### src/rtl/fetch_unit.sv
// fetch_unit: instruction-fetch stage and IF/ID pipeline register for the 32-bit RISC-V core.
//
// Owns the PC and drives a synchronous-read instruction memory whose data
// returns one cycle after the address is sampled. One-entry skid buffer keeps
// decode stalls lossless. Taken-branch redirects drop wrong-path fetches.
//
// Ports:
//   clk          in   clock, all state updates on posedge
//   reset        in   synchronous active-high reset
//   stall        in   decode stall: hold IF/ID and PC
//   redirect     in   taken branch: flush the front end
//   redirect_pc  in   branch target, bits [1:0] treated as 00
//   imem_addr    out  byte address to instruction memory (fetch_pc)
//   imem_rdata   in   instruction at the address sampled on the previous edge
//   if_id_valid  out  IF/ID slot holds a real instruction
//   if_id_pc     out  PC of if_id_instr
//   if_id_instr  out  instruction to decode (NOP_INSTR when bubble)
module fetch_unit #(
    parameter logic [31:0] RESET_PC  = 32'h0000_0000,
    parameter logic [31:0] NOP_INSTR = 32'h0000_0013
) (
    input  logic        clk,
    input  logic        reset,
    input  logic        stall,
    input  logic        redirect,
    input  logic [31:0] redirect_pc,
    output logic [31:0] imem_addr,
    input  logic [31:0] imem_rdata,
    output logic        if_id_valid,
    output logic [31:0] if_id_pc,
    output logic [31:0] if_id_instr
);
    logic [31:0] fetch_pc;
    logic        resp_valid;
    logic [31:0] resp_pc;
    logic        skid_valid;
    logic [31:0] skid_pc;
    logic [31:0] skid_instr;
    logic        issue;
    logic [31:0] target;
    logic        nxt_valid;
    logic [31:0] nxt_pc;
    logic [31:0] nxt_instr;

    assign issue     = ~stall & ~redirect;
    assign target    = redirect_pc & ~32'h3;
    assign imem_addr = fetch_pc;

    // The skid entry is always older than the in-flight response, so it goes first.
    always_comb begin
        nxt_valid = skid_valid | resp_valid;
        nxt_pc    = skid_valid ? skid_pc : resp_valid ? resp_pc : 32'h0;
        nxt_instr = skid_valid ? skid_instr : resp_valid ? imem_rdata : NOP_INSTR;
    end

    always_ff @(posedge clk) begin
        if (reset) begin
            fetch_pc    <= RESET_PC;
            resp_valid  <= 1'b0;
            resp_pc     <= 32'h0;
            skid_valid  <= 1'b0;
            skid_pc     <= 32'h0;
            skid_instr  <= NOP_INSTR;
            if_id_valid <= 1'b0;
            if_id_pc    <= 32'h0;
            if_id_instr <= NOP_INSTR;
        end else begin
            // A fetch that was not issued still returns data next cycle; it is tagged invalid.
            resp_pc    <= fetch_pc;
            resp_valid <= issue;
            if (redirect) begin
                fetch_pc    <= target;
                skid_valid  <= 1'b0;
                if_id_valid <= 1'b0;
                if_id_pc    <= 32'h0;
                if_id_instr <= NOP_INSTR;
            end else if (stall) begin
                // Capture the response that would otherwise be lost; a held skid stays put.
                if (resp_valid && !skid_valid) begin
                    skid_valid <= 1'b1;
                    skid_pc    <= resp_pc;
                    skid_instr <= imem_rdata;
                end
            end else begin
                fetch_pc    <= fetch_pc + 32'd4;
                skid_valid  <= 1'b0;
                if_id_valid <= nxt_valid;
                if_id_pc    <= nxt_pc;
                if_id_instr <= nxt_instr;
            end
        end
    end
endmodule
### config.mk
export PLATFORM = asap7
export DESIGN_NAME = fetch_unit
export DESIGN_NICKNAME = d
export VERILOG_FILES = /design/src/rtl/fetch_unit.sv
export SDC_FILE = /design/constraint.sdc
export NUM_CORES = 1
export LEC_CHECK = 0
export BUFFER_PORTS_ARGS = -buffer_cell BUFx2_ASAP7_75t_R
export CORE_MARGIN = 1
export CORE_UTILIZATION = 30
export CORNER = BC
export DETAILED_ROUTE_END_ITERATION = 16
export PLACE_DENSITY = 0.61
export REMOVE_ABC_BUFFERS = 1
export SLEW_MARGIN = 20
export SYNTH_ARGS = -nofsm -noshare
export SYNTH_HDL_FRONTEND = slang
export SYNTH_SLANG_ARGS = --single-unit
export TNS_END_PERCENT = 30
### constraint.sdc
# times in ps, capacitances in fF
create_clock -name clk -period 465 [get_ports clk]
set_clock_uncertainty 20 [all_clocks]
set_input_delay 46.5 -clock clk [delete_from_list [all_inputs] [get_ports clk]]
set_output_delay 46.5 -clock clk [all_outputs]
set_load 1 [all_outputs]
# ---- Word-level counts from Yosys, hierarchy flattened
# Cells that the tools add are included.
dict set report word_totals {
  regBits 195
  output_inout_bits 97
  word_cells 27
}
dict set report op_classes {
  n_addsub 1
  eq_ne 1
  mux 6
  bitwise_logic 4
  n_reduce_logical 5
}
# operator n
set op_table {}
lappend op_table {{two-way mux 32 bit} 6}
lappend op_table {{adder 32 x 3 -> 32 bit, second input constant} 1}
lappend op_table {{AND reduction 3 bit} 1}
lappend op_table {{OR reduction 3 bit} 1}
lappend op_table {{!= test 2 x 1 -> 1 bit, second input constant} 1}
lappend op_table {{NOT 1 bit} 2}
lappend op_table {{OR reduction 2 bit} 1}
lappend op_table {{AND 1 bit} 1}
lappend op_table {{logical AND 1 bit} 1}
lappend op_table {{zero test 1 bit} 1}
lappend op_table {{bitwise OR 1 bit} 1}

# ---- Depth between registers and ports, before layout
# Gate-level depths: netlist of the first run.
dict set report depth {
  ltp_word 3
  mapped_depth 7
  ltp_nobuf 5
}

# ---- Worst setup path after synthesis of the first run
# OpenSTA, ideal clock, no wires.
dict set report synth_timing {
  path_type {input port to flip-flop}
  from {input port redirect}
  to {register skid_instr[10]}
  arrival_ps 193.8
  setup_slack_ps 236.0
  cell_stages 7
  path_buffers 3
  path_cell_list {BUFx2 -> INVx2 -> AND2x2 -> NAND2x1 -> BUFx2 -> BUFx2 -> OA211x2}
}
dict set report synth_between {
  elab_chain_len 2
}
# item line
set synth_rtl {}
lappend synth_rtl {{from (decl)} 25} ;# input logic redirect,
lappend synth_rtl {{NOT 1 bit (no source line)} -}
lappend synth_rtl {{AND reduction 3 bit (no source line)} -}
lappend synth_rtl {{to (signal assigned)} 82} ;# skid_instr <= imem_rdata;
lappend synth_rtl {{to (decl)} 38} ;# logic [31:0] skid_instr;
# No other way between the ends.
# A chain may end at the register's enable or synchronous reset.

# ---- Worst setup path in the final report of the first run
dict set report layout_timing {
  from {input port redirect}
  to {register skid_instr[2]}
}
# Same word-level chain as after synthesis.

==> results.cfg, run 1 <==
[clocking]
clkSlewWorstSetupHoldPaths_ps = 14
clockBufferDepth = 2
root_buffer = BUFx4
cts_num_sinks = 187
cts_tree = done
cts_htree_levels = 4
cts_buffers = 17
clkLatencyLatePin_ps = 66
cts_resized = 0

[job]
maxCapViolCount = 0

[final_layout]
nFillCells = 1896
regArea_um2 = 54.5
final_cell_count_no_fill = 1307
area_growth_pct = 21.1
final_util = 0.370
drive_gt1_frac = 0.425
n_antenna_cell = 0
nets = 1218
multi_input_area_um2 = 52.5

[global_routing]
gr-total-overflow = 0
grt_max_degree = 70
grt_usage = 0.0757
grt_pass1_wl_mm = 4.59
grt_pass1_vias = 8615

[place]
gp_congestion = 0.535
dp.cells = 1163
numPortBuffers = 158
dp_hpwl_mm = 1.94

[detailed_routing]
via_per_inst = 7.08
vias = 9259
wire_per_inst_um = 2.32
drt_wl_total_mm = 3.03
drtIter0Drc = 214
drcViolationCount = 0
final_antenna_net_count = 0
drtPass1Iterations = 4

[floorplan]
core_area_um2 = 394
rows = 73
pin_count = 165
fp.dieH_um = 22.0
die_w_um = 22.0
initial_core_util = 0.305
die_area_um2 = 485

[pwr]
ir_drop_mv = 3.49
p_leak_nw = 88.1
finalPower_mw = 1.38
powerDensity_nw_per_um2 = 9450

[synthesis]
ys_seq_area_frac = 0.453
yosys_register_bits = 187
synthTopCellsByCount = 187 x DFFHQNx1, 163 x INVx1, 94 x OA211x2, 77 x BUFx2, 69 x AO21x1
synthMostInstantiatedCell = DFFHQNx1
async_flop_share = 0
syn_area_um2 = 120
synth_flop_cell = DFFHQNx1
yosysUniqueCellTypes = 30
synth_cells = 924
synth_area_per_cell_um2 = 0.130
synth.top_cell.area_share = 0.453
yosysWarnings = 1
synth.largest_area_cell = DFFHQNx1
synth_area_leaders = DFFHQNx1 45%, OA211x2 9.1%, INVx1 5.9%

[critical_path]
worst_path_largest_cell_delay_ps = 55
crit_slowest_cell = AND2x2
crit_chain = BUFx2 > INVx2 > BUFx3 > AND2x2 > NAND2x2 > BUFx6f > OR2x2 > OA211x2
crit_fanout = 40
criticalPathCategory = in -> reg
cp-start-kind = input pin
endpoint_kind = flip-flop
worstPathRequired_ps = 503
cp.arrival_ps = 322

[sta]
setup_viol = 0
fin_setup_tns_ps = 0
rsz0062_at_grt = false
period_minus_slack_ps = 283
max_freq_mhz = 3530
slew_violations = 0
hold_viol = 0
worst_slew_pin_slew_ps = 180
finalCritPeriodShare = 0.609
slew_headroom = 0.439

[min_path]
hp-class = in -> reg

[outcome]
status = completed
-- worst max-delay path, delay by kind of cell --
family | cells | cell delay (ps)
buffers and inverters | 4 | 105
and+or+nand+nor | 3 | 100
AOI/OAI and AO/OA | 1 | 25
-- area by class of cell --
| cell class | count | area share |
|---|---|---|
| clock buffers | 25 | 0.0371 |
| clock inverters | 5 | 0.00330 |
| inverters | 164 | 0.0495 |
| multi-input cells | 491 | 0.361 |
| flip-flops and latches | 187 | 0.374 |
| well taps | 146 | 0.0292 |
| tie cells | 4 | 0.00120 |
| repair buffers | 285 | 0.145 |
-- placed cells by master (no fill, tap or decap), types with 17 or more instances in the layout --
cell type / synthesis / final
DFFHQNx1: 187 / 187
BUFx2: 77 / 274
AND3x1: 17 / 17
AO21x1: 69 / 69
AND2x2: 17 / 17
AO221x1: 32 / 32
AOI21x1: 32 / 32
NAND2x1: 53 / 52
OA22x2: 31 / 31
NOR2x1: 36 / 36
OA211x2: 94 / 94
OR3x1: 25 / 25
INVx1: 163 / 161
-- stage by stage --
stage / area, um^2 / setup WS (ps) / hold WS, ps
finish: 146 / 182 / 3.80
CTS: 146 / 193 / 0.433
global placement: 131 / 131 / 21.5
detailed placement: 131 / 131 / 21.6
global route: 146 / 181 / 0.727
floorplan: 114 / -10.2 / 15.6
-- worst paths after layout --
check / from / to / slack (ps) / depth (start not counted)
setup / recovery: redirect / skid_instr[2]$_SDFFE_PP0P_ / 182 / 8
hold / removal: redirect_pc[20] / imem_addr[20]$_SDFFE_PP0P_ / 4 / 4
setup reg to reg: skid_valid$_SDFFE_PP0P_ / if_id_instr[1]$_SDFFE_PP1N_ / 192 / 5
hold reg to reg: imem_addr[30]$_SDFFE_PP0P_ / resp_pc[30]$_SDFF_PP0_ / 20 / 1
-- logic make-up (layout without fill, tap and decap cells) --
logic type,Yosys count,in the layout,synth area share
compound gates,291,291,0.280
xor+xnor,8,8,0.0110
buf+inv,245,479,0.110
flops,187,187,0.453
other cells,1,4,0.000364
simple gates,192,192,0.145
-- power by group --
group	switching (mW)	leakage (nW)	total, mW	internal, mW
clock network	0.236	5.58	0.572	0.336
registers	0.0195	30.4	0.652	0.632
logic	0.0736	52.1	0.154	0.0801
-- state kept, by name (all words and copies together), names as in the netlist, 30 cells and up --
| name | count |
|---|---|
| if_id_instr | 32 |
| skid_instr | 32 |
| if_id_pc | 30 |
| imem_addr | 30 |
| resp_pc | 30 |
| skid_pc | 30 |
-- metal layers --
layer  vias up  wire [um]  global-route usage  part of all wire
M5           0         64              0.0150             0.021
M6           0          0                   0                 0
M2        5037       1220               0.172              0.40
M4          86        282              0.0286             0.093
M7           -          0                   0                 0
M3         546       1460               0.153              0.48
M1        3590          -                   -                 -
-- timing repair --
item,in CTS,in global routing
endpoints found under the hold margin,101,0
setup buffers,0,0
hold buffers,114,0
Power figures use the tool's default switching activity.
==> run 2, diff against run 1 <==
Settings changed: ABC_AREA from default to 1.
Clock period 465 ps to 295 ps, I/O delays scaled along.
==> run 2 against run 1 <==
- non-clock buffer count grew 150
- global-route usage shrank 0.17 points
- total power grew 62%
- sequential share of layout area shrank 4.6 points
- highest routed layer unchanged
- die area grew 5.6%
- sequential power grew 56%
- core utilization grew 2.3 points
==> results.cfg, run 2 <==
[floorplan]
initial_core_util = 0.302
rows = 76
fp.dieH_um = 22.6
core_area_um2 = 422
die_w_um = 22.6
die_area_um2 = 512
pin_count = 165

[sta]
holdWs_ps = 2.94
slew_headroom = 0.597
worst_slew_pin_slew_ps = 129
max_freq_mhz = 4160
setup_viol = 0
setup_ws_ps = 54.5
finalCritPeriodShare = 0.815
hold_viol = 0
rsz0062_at_grt = false
period_minus_slack_ps = 240
slew_violations = 0

[place]
dp_hpwl_mm = 2.02
gp_congestion = 0.545
detailed_place.area_um2 = 140
numPortBuffers = 158
post-place-ws_ps = 46.3

[synthesis]
yosysWarnings = 1
yosys_register_bits = 187
synthMostInstantiatedCell = INVx1
ys_seq_area_frac = 0.427
syn_area_um2 = 128
async_flop_share = 0
synth.top_cell.area_share = 0.427
yosysUniqueCellTypes = 31
synth_cells = 989
synth_area_leaders = DFFHQNx1 43%, OA21x2 8.8%, AO221x1 7.1%
synth.largest_area_cell = DFFHQNx1
synth_area_per_cell_um2 = 0.129
synth_flop_cell = DFFHQNx1
synthTopCellsByCount = 197 x INVx1, 187 x DFFHQNx1, 110 x OA21x2, 80 x NOR2x1, 71 x BUFx2

[final_layout]
mostFrequentLayoutCells = 416 x BUFx2, 196 x INVx1, 187 x DFFHQNx1
drive_gt1_frac = 0.491
nFillCells = 2028
n_antenna_cell = 0
nets = 1437
area_growth_pct = 30.0
final_design_area_no_fill_um2 = 166
final_util = 0.393
final_common_cell = BUFx2
reg_top3 = if_id_instr (32), skid_instr (32)

[critical_path]
crit_fanout = 7
cp.arrival_ps = 277
worstPathRequired_ps = 332
cp-start-kind = flip-flop
criticalPathCategory = reg -> reg
endpoint_kind = flip-flop

[clocking]
clockBufferDepth = 2
clkSlewWorstSetupHoldPaths_ps = 16
clkLatencyLatePin_ps = 68
cts_buffers = 17
cts_num_sinks = 187
cts_tree = done
cts_resized = 0
root_buffer = BUFx4
cts_htree_levels = 4

[pwr]
finalPower_mw = 2.23
ir_drop_mv = 4.19
powerDensity_nw_per_um2 = 13400
p_leak_nw = 99.4

[detailed_routing]
detail_route.wirelength.m2_mm = 1.24
final_antenna_net_count = 0
drt_wl_total_mm = 3.11
wire_per_inst_um = 2.03
drcViolationCount = 0
vias = 10100
drtIter0Drc = 222
via_per_inst = 6.56
dr_wl_m4_um = 254
wl_m3_mm = 1.54
drtPass1Iterations = 4

[outcome]
status = completed

[global_routing]
gr-total-overflow = 0
grt_pass1_vias = 9475
grt_pass1_wl_mm = 4.81
grt_max_degree = 66
grt_usage = 0.0740

[job]
maxCapViolCount = 0

[min_path]
hp-class = in -> reg
-- run 2: changes by cell type in the layout (fill, tap and decap cells not counted), moves of 35 or more --
cell | previous run | this run
AO21x1 | 69 | 16
INVx1 | 161 | 196
OA211x2 | 94 | 59
OA21x2 | 9 | 110
BUFx2 | 274 | 416
NOR2x1 | 36 | 79
-- run 2: worst paths after layout --
check / startpoint / end / slack, ps / cells after the start
max: imem_addr[2]$_SDFFE_PP0P_ / imem_addr[21]$_SDFFE_PP0P_ / 55 / 9
min: imem_rdata[0] / if_id_instr[0]$_SDFFE_PP1N_ / 3 / 7
min reg2reg: skid_instr[4]$_SDFFE_PP1P_ / skid_instr[4]$_SDFFE_PP1P_ / 15 / 1
max reg2reg: imem_addr[2]$_SDFFE_PP0P_ / imem_addr[21]$_SDFFE_PP0P_ / 55 / 9
-- run 2: cells by family (layout without fill, tap and decap cells) --
| logic type | count (synthesis) | after routing | share of synthesized area |
|---|---|---|---|
| AO/OA/AOI/OAI | 322 | 322 | 0.300 |
| buffers and inverters | 280 | 670 | 0.118 |
| AND/OR/NAND/NOR | 197 | 197 | 0.152 |
| XOR/XNOR | 2 | 2 | 0.00263 |
| flip-flops | 187 | 187 | 0.427 |
| other | 1 | 4 | 0.000343 |
-- run 2: layer usage --
layer,GRT usage,up-vias,share of wire
M1,-,4029,-
M2,0.163,5435,0.40
M3,0.153,509,0.49
M4,0.0228,90,0.082
M5,0.0198,0,0.027
M6,0,0,0
M7,0,-,0
-- run 2: final cells by class --
type,count,area [um^2],area share
timing repair buffer,435,32.3,0.195
tie,4,0.175,0.00105
clock inverter,11,2.71,0.0163
tap,152,4.43,0.0267
inverter,203,9.00,0.0542
multi-input combinational,521,58.1,0.350
clock buffer,21,4.71,0.0284
sequential,187,54.5,0.329
-- run 2: through the flow --
step | std cells | setup TNS, ps
CTS | 1526 | 0
global route | 1534 | 0
detailed placement | 1244 | 0
global placement | 1244 | 0
finish | 1534 | 0
floorplan | 915 | -11042
-- run 2: repair_timing --
| action | 4_1_cts | 5_1_grt |
|---|---|---|
| hold endpoints to repair | 135 | 11 |
| hold buffers | 250 | 8 |
| setup buffers | 0 | 0 |
-- run 2: worst max-delay path: stages, from the launching register on --
cell and delay [ps]:
DFFHQNx1 53, NOR2x2 21, NAND2x2 24, NOR2x2 23, NAND2x2 27, INVx2 11
NAND2x1 11, NAND3x1 9, AOI21x1 9, BUFx2 17
-- run 2: where the power goes --
part	switching [mW]	total, mW	internal, mW
registers	0.0252	1.02	0.993
logic	0.137	0.293	0.156
clock network	0.424	0.916	0.493
==> run 3, diff against run 2 <==
Settings changed: PLACE_DENSITY 0.61 to 0.62.
Clock period 295 ps to 210 ps, I/O delays scaled along.
==> run 3 against run 2 <==
- global-route usage is 0.24 points higher
- final area up 4.7%
- count of clock-buffer cells in the layout up 1
- sequential share of layout area down 1.4 points
- core utilization grew 1.9 points
- wire length grew 3.7%
- total power grew 39%
- flip-flop and latch count unchanged
- maximum frequency increased by 17%
==> results.cfg, run 3 (same netlist as run 2, synthesis figures left out) <==
[final_layout]
final_design_area_no_fill_um2 = 174
drive_gt1_frac = 0.536
nFillCells = 2089
final_cell_count_no_fill = 1640
reg_top3 = if_id_instr (32), skid_instr (32)
area_growth_pct = 36.2
mostFrequentLayoutCells = 472 x BUFx2, 191 x INVx1, 182 x DFFHQNx1
multi_input_area_um2 = 58.3
final_util = 0.412
n_antenna_cell = 0
nets = 1544
final_common_cell = BUFx2
regArea_um2 = 54.6

[min_path]
hp-class = in -> reg

[floorplan]
core_area_um2 = 422
rows = 76
die_w_um = 22.6
fp.dieH_um = 22.6
die_area_um2 = 512
initial_core_util = 0.302
pin_count = 165

[sta]
slew_violations = 0
fin_setup_tns_ps = 0
setup_viol = 0
setup_ws_ps = 3.75
finalCritPeriodShare = 0.982
hold_viol = 0
period_minus_slack_ps = 206
slew_headroom = 0.624
max_freq_mhz = 4850
worst_slew_pin_slew_ps = 120
rsz0062_at_grt = true
holdWs_ps = 6.62

[critical_path]
crit_chain = NOR2x2 > NAND2x2 > NOR2x1 > NAND2x2 > INVx1 > NAND2x1 > NAND3x1 > AOI21x1
worstPathRequired_ps = 241
path_delay_family = simple AND/OR/NAND/NOR gates
crit_top_cell = NAND2x2
cp-start-kind = flip-flop
criticalPathCategory = reg -> reg
critPathBufInv = 1
crit_fanout = 6
cp.arrival_ps = 237
crit_slowest_cell = DFFHQNx1
worst_path_largest_cell_delay_ps = 46
endpoint_kind = flip-flop

[pwr]
finalPower_mw = 3.10
ir_drop_mv = 6.35
p_leak_nw = 109
powerDensity_nw_per_um2 = 17900

[global_routing]
grt_pass1_wl_mm = 4.96
grt_max_degree = 63
gr-total-overflow = 0
grt_usage = 0.0764
grt_pass1_vias = 9826

[clocking]
clkSlewWorstSetupHoldPaths_ps = 15
clkLatencyLatePin_ps = 65
cts_num_sinks = 187
cts_htree_levels = 4
root_buffer = BUFx4
clockBufferDepth = 2
cts_tree = done
cts_buffers = 17

[detailed_routing]
wire_per_inst_um = 1.97
drtPass1Iterations = 5
via_per_inst = 6.41
drt_wl_total_mm = 3.23
final_antenna_net_count = 0
drtIter0Drc = 178
drcViolationCount = 0
vias = 10500

[outcome]
status = completed

[job]
maxCapViolCount = 0

[place]
post-place-ws_ps = 0.413
numPortBuffers = 158
gp_congestion = 0.533
detailed_place.area_um2 = 144
dp_hpwl_mm = 2.14
dp.cells = 1289
-- run 3: cell count changes in the layout (fill, tap and decap cells not counted), sizes merged --
cell     before  now
BUF         456  564
CKINVDC       7    1
INV         207  211
-- run 3: worst reg2reg max path: cells and delay by family (launching register included) --
family	cells	stage delay, ps
DFF	1	46
buffers and inverters	1	10
and+or+nand+nor	6	107
AOI/OAI and AO/OA	1	9
-- run 3: power breakdown --
group          total (mW)  internal, mW  switching [mW]
clock                1.21         0.662           0.548
sequential           1.42          1.40          0.0268
combinational       0.468         0.255           0.212
total                3.10          2.31           0.788
-- run 3: layout make-up --
cell class | instances | area share
inverters | 203 | 0.0523
multi-input cells | 521 | 0.335
clock buffers | 22 | 0.0271
repair buffers | 542 | 0.238
flip-flops and latches | 187 | 0.314
well taps | 152 | 0.0255
clock inverters | 9 | 0.00621
tie cells | 4 | 0.00101
-- run 3: path summary, 6_finish.rpt --
path | from | to | slack (ps) | cells after the start
max reg2reg | imem_addr[2]$_SDFFE_PP0P_ | imem_addr[23]$_SDFFE_PP0P_ | 4 | 8
min reg2reg | skid_instr[0]$_SDFFE_PP1P_ | skid_instr[0]$_SDFFE_PP1P_ | 15 | 1
max | imem_addr[2]$_SDFFE_PP0P_ | imem_addr[23]$_SDFFE_PP0P_ | 4 | 8
min | imem_rdata[1] | skid_instr[1]$_SDFFE_PP1P_ | 7 | 8
-- run 3: repair_timing --
action,in CTS,in global routing
hold buffers,268,46
gates resized for setup,1,13
endpoints found under the hold margin,139,23
gates cloned,0,0
setup buffers,4,2
pin swaps,1,3
endpoints found under the setup margin,4,24
-- run 3: routing by layer --
metal | part of all wire | vias up | wire (um) | track usage
M4 | 0.079 | 105 | 256 | 0.0218
M2 | 0.40 | 5637 | 1280 | 0.168
M6 | 0 | 0 | 0 | 0
M3 | 0.50 | 522 | 1610 | 0.162
M5 | 0.027 | 0 | 86 | 0.0192
M7 | 0 | - | 0 | 0
M1 | - | 4243 | - | -
